**config.mk**
```make
export PLATFORM = ihp-sg13g2
export DESIGN_NAME = mux_sel_ctrl_flat
export DESIGN_NICKNAME = d
export VERILOG_FILES = /design/src/rtl/mux_pkg.sv /design/src/rtl/mux_sel_ctrl_if.sv /design/src/rtl/sync2.sv /design/src/rtl/mux_sel_ctrl.sv /design/src/flat_wrapper.sv
export SDC_FILE = /design/constraint.sdc
export NUM_CORES = 1
export LEC_CHECK = 0
export BUFFER_PORTS_ARGS = -buffer_cell sg13g2_buf_2
export CORE_MARGIN = 20
export CORE_UTILIZATION = 30
export CTS_BUF_LIST = sg13g2_buf_8 sg13g2_buf_16
export DETAILED_ROUTE_END_ITERATION = 10
export GPL_TIMING_DRIVEN = 0
export PLACE_DENSITY = 0.62
export SKIP_CTS_REPAIR_TIMING = 1
export SYNTH_ARGS = -nofsm -noshare
export SYNTH_HDL_FRONTEND = slang
export SYNTH_SLANG_ARGS = --single-unit
```
**constraint.sdc**
```tcl
create_clock -name wb_clk_i -period 1.27 [get_ports wb_clk_i]
set_input_delay 0.0635 -clock wb_clk_i [delete_from_list [all_inputs] [get_ports wb_clk_i]]
set_output_delay 0.0635 -clock wb_clk_i [all_outputs]
set_load 0.1 [all_outputs]
```
**src/rtl/mux_pkg.sv**
```systemverilog
// mux_pkg: shared state encoding and default widths for the mux select controller.
package mux_pkg;
    typedef enum logic [1:0] {MS_INIT, MS_RUN, MS_SETTLE, MS_HOLD_RST} ms_state_t;
    localparam int SEL_BITS_DEF   = 5;
    localparam int INPUT_BITS_DEF = 8;
    function automatic int max_int(input int a, input int b);
        return a > b ? a : b;
    endfunction
endpackage

```
**src/rtl/mux_sel_ctrl_if.sv**
```systemverilog
// mux_sel_ctrl_if: pad-side pins and conditioned outputs toward the mux/design array.
interface mux_sel_ctrl_if #(
    parameter int SEL_BITS   = mux_pkg::SEL_BITS_DEF,
    parameter int INPUT_BITS = mux_pkg::INPUT_BITS_DEF
);
    logic [SEL_BITS-1:0]   sel_i;
    logic [INPUT_BITS-1:0] in_i;
    logic [SEL_BITS-1:0]   sel_o;
    logic [INPUT_BITS-1:0] in_o;
    logic                  rst_n_o;
    logic                  busy_o;
    modport master (output sel_i, in_i, input sel_o, in_o, rst_n_o, busy_o);
    modport slave  (input sel_i, in_i, output sel_o, in_o, rst_n_o, busy_o);
endinterface

```
**src/rtl/sync2.sv**
```systemverilog
// sync2: two-flop synchroniser for asynchronous pin buses.
module sync2 #(
    parameter int W = 1
) (
    input  logic         clk,
    input  logic         rst,
    input  logic [W-1:0] d,
    output logic [W-1:0] q
);
    logic [W-1:0] meta;
    always_ff @(posedge clk or posedge rst)
        if (rst) {q, meta} <= '0;
        else     {q, meta} <= {meta, d};
endmodule

```
**src/rtl/mux_sel_ctrl.sv**
```systemverilog
// mux_sel_ctrl: debounces design-select pins, commits them, then pulses the designs' reset.
module mux_sel_ctrl
    import mux_pkg::*;
#(
    parameter int SEL_BITS      = SEL_BITS_DEF,
    parameter int INPUT_BITS    = INPUT_BITS_DEF,
    parameter int SETTLE_CYCLES = 16,
    parameter int RST_CYCLES    = 4
) (
    input logic            wb_clk_i,
    input logic            wb_rst_i,
    mux_sel_ctrl_if.slave  bus
);
    localparam int CW = $clog2(max_int(SETTLE_CYCLES, RST_CYCLES)) + 1;
    ms_state_t             state, nxt;
    logic [SEL_BITS-1:0]   sel_sync, cand;
    logic [INPUT_BITS-1:0] in_sync;
    logic [CW-1:0]         cnt;
    logic                  chg, stable, done, hold_done, live;
    sync2 #(.W(SEL_BITS))   u_sel_sync (.clk(wb_clk_i), .rst(wb_rst_i), .d(bus.sel_i), .q(sel_sync));
    sync2 #(.W(INPUT_BITS)) u_in_sync  (.clk(wb_clk_i), .rst(wb_rst_i), .d(bus.in_i),  .q(in_sync));
    always_comb begin
        chg       = sel_sync != bus.sel_o;
        stable    = sel_sync == cand;
        done      = stable && cnt == CW'(SETTLE_CYCLES - 1);
        hold_done = cnt == CW'(RST_CYCLES - 1);
        nxt = state == MS_INIT   ? (done ? MS_HOLD_RST : MS_INIT)
            : state == MS_RUN    ? (chg ? MS_SETTLE : MS_RUN)
            : state == MS_SETTLE ? (!chg ? MS_RUN : done ? MS_HOLD_RST : MS_SETTLE)
            :                      (hold_done ? MS_RUN : MS_HOLD_RST);
        live = nxt == MS_RUN || nxt == MS_SETTLE;
    end
    // Outputs are registered from the next state so sel_o and the reset pulse move together.
    always_ff @(posedge wb_clk_i or posedge wb_rst_i) begin
        if (wb_rst_i) begin
            state       <= MS_INIT;
            cand        <= '0;
            cnt         <= '0;
            bus.sel_o   <= '0;
            bus.in_o    <= '0;
            bus.rst_n_o <= 1'b0;
            bus.busy_o  <= 1'b1;
        end else begin
            state       <= nxt;
            bus.rst_n_o <= live;
            bus.in_o    <= live ? in_sync : '0;
            bus.busy_o  <= nxt != MS_RUN;
            case (state)
                MS_INIT: begin
                    cand <= sel_sync;
                    cnt  <= (!stable || done) ? '0 : cnt + CW'(1);
                    if (done) bus.sel_o <= cand;
                end
                MS_RUN: if (chg) begin
                    cand <= sel_sync;
                    cnt  <= '0;
                end
                MS_SETTLE: if (chg) begin
                    if (!stable) cand <= sel_sync;
                    if (done) bus.sel_o <= cand;
                    cnt <= (!stable || done) ? '0 : cnt + CW'(1);
                end
                default: cnt <= cnt + CW'(1);
            endcase
        end
    end
endmodule
```
**src/flat_wrapper.sv**
```systemverilog
// flat-port wrapper written by rule: the top's interface ports become plain ports
module mux_sel_ctrl_flat import mux_pkg::*;
#(
    parameter int SEL_BITS      = SEL_BITS_DEF,
    parameter int INPUT_BITS    = INPUT_BITS_DEF,
    parameter int SETTLE_CYCLES = 16,
    parameter int RST_CYCLES    = 4
)
  (wb_clk_i, wb_rst_i, bus_sel_i, bus_in_i, bus_sel_o, bus_in_o, bus_rst_n_o, bus_busy_o);
  mux_sel_ctrl_if #(.SEL_BITS(SEL_BITS), .INPUT_BITS(INPUT_BITS)) bus_i ();
  input logic wb_clk_i;
  input logic wb_rst_i;
  input wire logic [$bits(bus_i.sel_i)-1:0] bus_sel_i;
  input wire logic [$bits(bus_i.in_i)-1:0] bus_in_i;
  output wire logic [$bits(bus_i.sel_o)-1:0] bus_sel_o;
  output wire logic [$bits(bus_i.in_o)-1:0] bus_in_o;
  output wire logic [$bits(bus_i.rst_n_o)-1:0] bus_rst_n_o;
  output wire logic [$bits(bus_i.busy_o)-1:0] bus_busy_o;
  assign bus_i.sel_i = bus_sel_i;
  assign bus_i.in_i = bus_in_i;
  assign bus_sel_o = bus_i.sel_o;
  assign bus_in_o = bus_i.in_o;
  assign bus_rst_n_o = bus_i.rst_n_o;
  assign bus_busy_o = bus_i.busy_o;
  mux_sel_ctrl #(.SEL_BITS(SEL_BITS), .INPUT_BITS(INPUT_BITS), .SETTLE_CYCLES(SETTLE_CYCLES), .RST_CYCLES(RST_CYCLES)) u_core (.wb_clk_i(wb_clk_i), .wb_rst_i(wb_rst_i), .bus(bus_i));
endmodule
```
==> flow_summary.toml, run 1 <==
[worst_setup_path]
critical_path.startpoint_type = "flop"
cp_data_arrival_time_ns = 1.26
cp_slowest_stage_delay_ns = 0.20
crit_fanout = 8
endpoint_kind = "flop"
crit_type = "reg -> reg"
rr_worst_depth = 7
worstPathRequired_ns = 1.33
path_cells = "xor2_1 -> or3_1 -> or3_2 -> o21ai_1 -> buf_8 -> buf_8 -> a21oi_2"
slowest_stage = "dfrbpq_1"
cp_common_cell = "buf_8"

[clock_network]
clkTransAtPathRegs_ns = 0.03
cts_tree = "built"
cts_max_path_buffers = 2
cts_sinks = 53
htreeDepth = 3
clockRootBuffer = "buf_8"
numCtsBuffers = 9
clock_latency_ns = 0.18

[logic_synthesis]
synth.area.top_cells = "dfrbpq_1 68%, mux2_1 4.3%, xor2_1 3.8%"
synth_top_cell_by_area = "dfrbpq_1"
ys_warn_count = 1
postSynthCellCount = 160
synth_top_area_frac = 0.682
synth_fp_nets = 175
synth-seq-area-share = 0.682
synth_cell_type_count = 27
avgSynthCellArea_um2 = 23.8
dominantRegCellSynth = "dfrbpq_1"
yosys_register_bits = 53
syn_area_um2 = 3810

[placed_design]
io_buffers = 29
hpwl_mm = 3.95
placedCellCount = 200
gp_congestion = 0.489
dp_slack_ns = -0.171

[grt]
grt_max_degree = 9
globalRouteOverflowTotal = 0
grt_pass1_vias = 1311
antenna_found_initial = 0
track_usage = 0.0328
grt_pass1_wl_mm = 8.28

[flow_run]
cap_viol_max_count = 0

[finish]
final_common_cell = "dfrbpq_1"
layout-drive-gt1-share = 0.304
stdcell_count = 237
area_growth_pct = 23.9
num-fill-cells = 766
post-route-util = 0.383
antenna_cells = 0
final_nets = 247
mostFrequentLayoutCells = "43 x dfrbpq_1, 29 x buf_2, 21 x inv_1, 17 x buf_1, 13 x dlygate4sd3_1"

[sta]
tightest_slew_ns = 0.226
worst_slack_ns = 0.0628
clock_skew_ns = 0.00286
hold_violations = 0
setup_viol = 0
whs_ns = 0.192
maxSlewViolCount = 0
drv_fanout = 0
post-route-min-period_ns = 1.21
relSlewSlack = 0.910
fmax_mhz = 828
finalCritPeriodShare = 0.951

[hold_path]
hp-class = "reg -> reg"
hold_depth = 0

[outcome]
status = "finished, final reports clean"

[die]
row_count = 29
die_area_um2 = 23300
start_util = 0.309
tap_cells = 0
core_area_um2 = 12300
ios = 30
die_height_um = 153
die_x_um = 153

[detailed_routing]
metal4_length_um = 46
wl_per_cell_um = 23.2
ant_nets = 0
wirelength_metal2_mm = 3.18
drtIter0Drc = 50
top_layer_used = "Metal4"
drc = 0
wl_metal3_mm = 2.27
viasPerCell = 5.56
vias = 1318
drt-pass1-iter-count = 4
wl_mm = 5.50

[power_and_ir_drop]
p_per_area_nw_per_um2 = 708
vdd_drop_max_uv = 5120
p_leak_nw = 503
[routing by layer]
layer   vias to the layer above  track usage
Metal1                      739            -
Metal2                      569       0.0869
Metal3                       10       0.0489
Metal4                        0            0
Metal5                        -            0
[power breakdown]
part           switching [mW]  internal [mW]
registers              0.0143           2.28
logic                  0.0509         0.0588
clock network           0.402          0.538
total                   0.467           2.87
[layout make-up]
class	instances	area, µm²	share of cell area
clock inverters	7	38.1	0.00807
clock buffers	9	212	0.0450
flip-flops and latches	53	2610	0.554
multi-input cells	88	1060	0.225
plain buffers	5	81.6	0.0173
inverters	14	76.2	0.0161
repair buffers	61	637	0.135
[sequential cells by signal (all words and copies together), names as in the netlist]
signal / cells
u_core.u_sel_sync.meta: 5
u_core.u_sel_sync.q: 5
u_core.state: 2
u_core.bus.rst_n_o: 1
u_core.u_in_sync.q: 8
u_core.bus.busy_o: 1
u_core.cnt: 5
u_core.bus.in_o: 8
u_core.bus.sel_o: 5
u_core.u_in_sync.meta: 8
u_core.cand: 5
[worst max-delay path: cells and delay by family (launching register included)]
kind	cells	cell delay, ns
simple gates	2	0.37
xor+xnor	1	0.13
compound gates	2	0.20
buf+inv	2	0.19
flops	1	0.20
[Yosys cell counts, drive strengths merged, types with 4 or more instances]
master,count
dfrbpq,53
a21oi,15
inv,14
mux2,11
xor2,10
nand2,8
o21ai,8
nor2,7
and2,5
buf,5
nor3,4
nor4,4
[worst paths after layout]
| kind | slack [ns] | endpoint | from |
|---|---|---|---|
| worst max-delay path | 0.06 | u_core.bus.in_o[1] | u_core.cand[2] |
| worst min-delay path | 0.19 | u_core.u_sel_sync.q[1] | u_core.u_sel_sync.meta[1] |
| worst max register to register | 0.06 | u_core.bus.in_o[1] | u_core.cand[2] |
| worst min register to register | 0.19 | u_core.u_sel_sync.q[1] | u_core.u_sel_sync.meta[1] |
| max in group asynchronous | 0.27 | u_core.cand[2] | wb_rst_i |
| min in group asynchronous | 0.38 | u_core.u_in_sync.meta[6] | wb_rst_i |
[through the flow]
step	setup TNS [ns]	cell area, µm²	total power [mW]
2_1_floorplan	0	3820	2.36
3_3_place_gp	-16.22	4080	2.38
3_5_place_dp	-1.31	4160	2.39
4_1_cts	-1.39	4410	3.33
5_1_grt	-0.00344	4720	3.44
6_report	0	4720	3.34
[logic make-up (layout without fill, tap and decap cells)]
logic type / count (synthesis) / after routing / share of synthesized area
buffers and inverters: 19 / 96 / 0.0414
and+or+nand+nor: 37 / 37 / 0.0924
xor gates and xnor gates: 11 / 11 / 0.0419
muxes: 11 / 11 / 0.0534
DFF: 53 / 53 / 0.682
AOI/OAI and AO/OA: 29 / 29 / 0.0891
Note: power is estimated with default switching activity, not from simulation.
==> run 2: changes to the inputs <==
CORE_UTILIZATION = 40   (was 30)
PLACE_DENSITY = 0.75   (was 0.62)
==> flow_summary.toml, run 2 (same netlist as run 1, synthesis figures left out) <==
[sta]
post-route-min-period_ns = 1.22
setup_viol = 0
clock_skew_ns = 0.00349
finalCritPeriodShare = 0.957
maxSlewViolCount = 0
tightest_slew_ns = 0.224
fmax_mhz = 823
hold_violations = 0
drv_fanout = 0
relSlewSlack = 0.911
rsz0062_at_grt = "false"

[clock_network]
clkTransAtPathRegs_ns = 0.03
numCtsBuffers = 9
cts_sinks = 53
cts_tree = "built"
cts_max_path_buffers = 2
htreeDepth = 3
clock_latency_ns = 0.18
clockRootBuffer = "buf_8"

[detailed_routing]
drtIter0Drc = 49
ant_nets = 0
vias = 1328
drt-pass1-iter-count = 4
wl_mm = 5.43
wl_per_cell_um = 22.6
drc = 0
viasPerCell = 5.53

[die]
die_area_um2 = 18900
core_area_um2 = 9160
start_util = 0.416
ios = 30
tap_cells = 0
die_height_um = 138
row_count = 25
die_x_um = 138

[placed_design]
io_buffers = 29
placed_area_um2 = 4160
gp_congestion = 0.486
hpwl_mm = 3.69

[hold_path]
hp-class = "reg -> reg"
hold_depth = 0

[worst_setup_path]
endpoint_kind = "flop"
crit_fanout = 8
rr_worst_depth = 7
cp_data_arrival_time_ns = 1.27
crit_family = "simple AND/OR/NAND/NOR gates"
cp.depth = 7
cp_slowest_stage_delay_ns = 0.21
path_cells = "xor2_1 -> or3_1 -> or3_2 -> o21ai_1 -> buf_8 -> buf_8 -> a21oi_2"
cp_common_cell = "buf_8"
worstPathRequired_ns = 1.33
critPathBufInv = 2
critical_path.startpoint_type = "flop"
slowest_stage = "or3_2"
crit_type = "reg -> reg"

[grt]
antenna_found_initial = 0
use_metal4 = 0
grt_pass1_wl_mm = 8.27
track_usage = 0.0402
metal3_usage = 0.0616
globalRouteOverflowTotal = 0
grt_pass1_vias = 1336
grt-busiest-layer = "Metal2"
grtUsagemetal2 = 0.104
grt_max_degree = 9

[outcome]
status = "finished, final reports clean"

[flow_run]
cap_viol_max_count = 0

[finish]
final_common_cell = "dfrbpq_1"
final_nets = 251
multi_input_area_um2 = 1070
antenna_cells = 0
postLayoutCellArea_um2 = 4770
mostFrequentLayoutCells = "40 x dfrbpq_1, 30 x buf_2, 20 x inv_1, 20 x buf_1"
num-fill-cells = 497
layout-drive-gt1-share = 0.317
ff_latch_area_um2 = 2620
post-route-util = 0.520
area_growth_pct = 25.2

[power_and_ir_drop]
vdd_drop_max_uv = 4470
p_per_area_nw_per_um2 = 700
p_leak_nw = 307
finalPower_mw = 3.34
[run 2: changes by cell type in the layout (fill, tap and decap cells not counted), sizes merged]
cell  delta
buf      +4
inv      -1
[run 2: final cells by class]
class                           instances  area share
Sequential cell                        53       0.550
Multi-Input combinational cell         88       0.224
Timing Repair Buffer                   65       0.142
Clock buffer                            9      0.0445
Buffer                                  5      0.0171
Inverter                               14      0.0160
Clock inverter                          6     0.00685
[run 2: through the flow]
| step | hold slack (ns) | instances | TNS [ns] | setup WS (ns) |
|---|---|---|---|---|
| after floorplan | 0.0957 | 160 | 0 | 0.0501 |
| after global placement | 0.155 | 189 | -13.84 | -0.266 |
| after detailed placement | 0.155 | 200 | -1.10 | -0.146 |
| after CTS | -0.0361 | 215 | -1.31 | -0.180 |
| after global routing | 0.190 | 240 | 0 | 0.00253 |
| final | 0.190 | 240 | 0 | 0.0547 |
[run 2: worst paths after layout]
kind / from / end / slack [ns]
min in group asynchronous: wb_rst_i / u_core.cnt[4] / 0.24
hold / removal: u_core.u_sel_sync.meta[0] / u_core.u_sel_sync.q[0] / 0.19
setup reg to reg: u_core.u_sel_sync.q[2] / u_core.bus.in_o[1] / 0.05
setup / recovery: u_core.u_sel_sync.q[2] / u_core.bus.in_o[1] / 0.05
max in group asynchronous: wb_rst_i / u_core.u_sel_sync.meta[4] / 0.50
hold reg to reg: u_core.u_sel_sync.meta[0] / u_core.u_sel_sync.q[0] / 0.19
[run 2: per-layer routing]
layer	wire length, µm	up-vias	share of wire
Metal1	-	736	-
Metal5	0	-	0
Metal2	3100	580	0.57
Metal3	2270	12	0.42
Metal4	61	0	0.011
[run 2: report_power, final]
part | internal (mW) | switching (mW) | total [mW]
Sequential | 2.28 | 0.0142 | 2.29
Combinational | 0.0594 | 0.0500 | 0.109
Clock | 0.536 | 0.399 | 0.935
==> run 3: changes to the inputs <==
CORE_MARGIN = 22   (was 20)
SLEW_MARGIN = 10   (was default)
SYNTH_HIERARCHICAL = 1   (was default)
==> flow_summary.toml, run 3 <==
[sta]
whs_ns = 0.115
tightest_slew_ns = 0.231
rsz0062_at_grt = "true"
setup_viol = 0
post-route-min-period_ns = 1.22
drv_fanout = 0
clock_skew_ns = 0.00248
worst_slack_ns = 0.0467
relSlewSlack = 0.908
fmax_mhz = 817
finalCritPeriodShare = 0.963
maxSlewViolCount = 0
hold_violations = 0

[detailed_routing]
wl_per_cell_um = 23.7
wl_metal3_mm = 2.17
wirelength_metal2_mm = 3.46
vias = 1386
metal4_length_um = 120
ant_nets = 0
drtIter0Drc = 116
wl_mm = 5.76
viasPerCell = 5.70
drt-pass1-iter-count = 4
drc = 0

[clock_network]
cts_tree = "built"
cts_max_path_buffers = 2
clkTransAtPathRegs_ns = 0.03
cts_sinks = 53
clock_latency_ns = 0.17
htreeDepth = 3
clockRootBuffer = "buf_8"
numCtsBuffers = 9

[outcome]
status = "finished, final reports clean"

[power_and_ir_drop]
vdd_drop_max_uv = 12100
p_per_area_nw_per_um2 = 722
p_leak_nw = 316
finalPower_mw = 3.37

[die]
row_count = 25
ios = 30
tap_cells = 0
core_area_um2 = 9120
die_area_um2 = 19800
start_util = 0.411
die_x_um = 141
die_height_um = 141

[logic_synthesis]
synthTopCellsByCount = "53 x dfrbpq_1, 16 x a21oi_1, 15 x inv_1"
avgSynthCellArea_um2 = 22.6
synth_top_area_frac = 0.692
synth_cell_type_count = 27
yosys_register_bits = 53
postSynthCellCount = 166
ys_warn_count = 6
synth.area.top_cells = "dfrbpq_1 69%, mux2_1 4.4%, a21oi_1 3.9%"
synth.most_common_cell = "dfrbpq_1"
dominantRegCellSynth = "dfrbpq_1"
synth_top_cell_by_area = "dfrbpq_1"
synth-seq-area-share = 0.692
syn_area_um2 = 3750
synth_fp_nets = 181

[worst_setup_path]
cp_data_arrival_time_ns = 1.26
crit_type = "reg -> reg"
crit_fanout = 8
worstPathRequired_ns = 1.31
reg2reg_setup_slack_ns = 0.05
endpoint_kind = "flop"
critical_path.startpoint_type = "flop"

[placed_design]
hpwl_mm = 4.06
dp_slack_ns = -0.171
placed_area_um2 = 4110
gp_congestion = 0.492
io_buffers = 29

[grt]
globalRouteOverflowTotal = 0
grt_pass1_vias = 1399
antenna_found_initial = 0
track_usage = 0.0395
grt_max_degree = 9
grt_pass1_wl_mm = 8.52

[hold_path]
hp-class = "in -> async"

[finish]
final_common_cell = "dfrbpq_1"
area_growth_pct = 24.5
antenna_cells = 0
final_nets = 253
layout-drive-gt1-share = 0.259
mostFrequentLayoutCells = "44 x dfrbpq_1, 33 x buf_2, 22 x inv_1, 16 x a21oi_1, 15 x buf_1"
post-route-util = 0.512
postLayoutCellArea_um2 = 4670
num-fill-cells = 468

[flow_run]
cap_viol_max_count = 0
[run 3: critical path, stage by stage, from the launching register on]
cell      delay (ns)
dfrbpq_1        0.21
or2_2           0.15
a21oi_2         0.10
nand4_1         0.11
buf_2           0.12
o21ai_1         0.11
buf_2           0.11
buf_4           0.11
a21oi_1         0.07
[run 3: power by group]
part | internal, mW | switching, mW
registers | 2.29 | 0.0279
clock network | 0.538 | 0.394
logic | 0.0621 | 0.0562
[run 3: per-layer routing]
| layer | vias up | global-route usage | share of wire |
|---|---|---|---|
| Metal3 | 21 | 0.0590 | 0.38 |
| Metal1 | 749 | - | - |
| Metal5 | - | 0 | 0 |
| Metal2 | 616 | 0.105 | 0.60 |
| Metal4 | 0 | 0 | 0.021 |
[run 3: stage by stage]
step,std cells,setup TNS (ns)
after floorplan,166,-0.00862
after global placement,195,-0.831
after detailed placement,207,-2.01
after CTS,223,-2.17
after global routing,243,-0.00873
final,243,0
[run 3: cells by family after synthesis]
| group | Yosys count | synth area share |
|---|---|---|
| buffers and inverters | 20 | 0.0319 |
| DFF | 53 | 0.692 |
| and+or+nand+nor | 42 | 0.105 |
| xor gates and xnor gates | 10 | 0.0387 |
| muxes | 10 | 0.0489 |
| AOI/OAI and AO/OA | 31 | 0.0827 |
[run 3: final timing paths]
kind | from | to | cells after the start
setup / recovery | u_core/u_sel_sync/q[2] | u_core/bus.in_o[1] | 8
hold / removal | wb_rst_i | u_core/u_in_sync/q[5] | 2
setup reg to reg | u_core/u_sel_sync/q[2] | u_core/bus.in_o[1] | 8
hold reg to reg | u_core/u_in_sync/meta[3] | u_core/u_in_sync/q[3] | 0
max in group asynchronous | wb_rst_i | u_core/u_in_sync/q[1] | 4
min in group wb_clk_i | u_core/u_in_sync/meta[3] | u_core/u_in_sync/q[3] | 0
[run 3: area by class of cell]
type / instances / area, µm² / share of cell area
flip-flops and latches: 53 / 2610 / 0.559
multi-input cells: 93 / 1040 / 0.222
inverters: 17 / 96.2 / 0.0206
clock inverters: 7 / 38.1 / 0.00816
repair buffers: 61 / 650 / 0.139
clock buffers: 9 / 212 / 0.0455
plain buffers: 3 / 23.6 / 0.00505
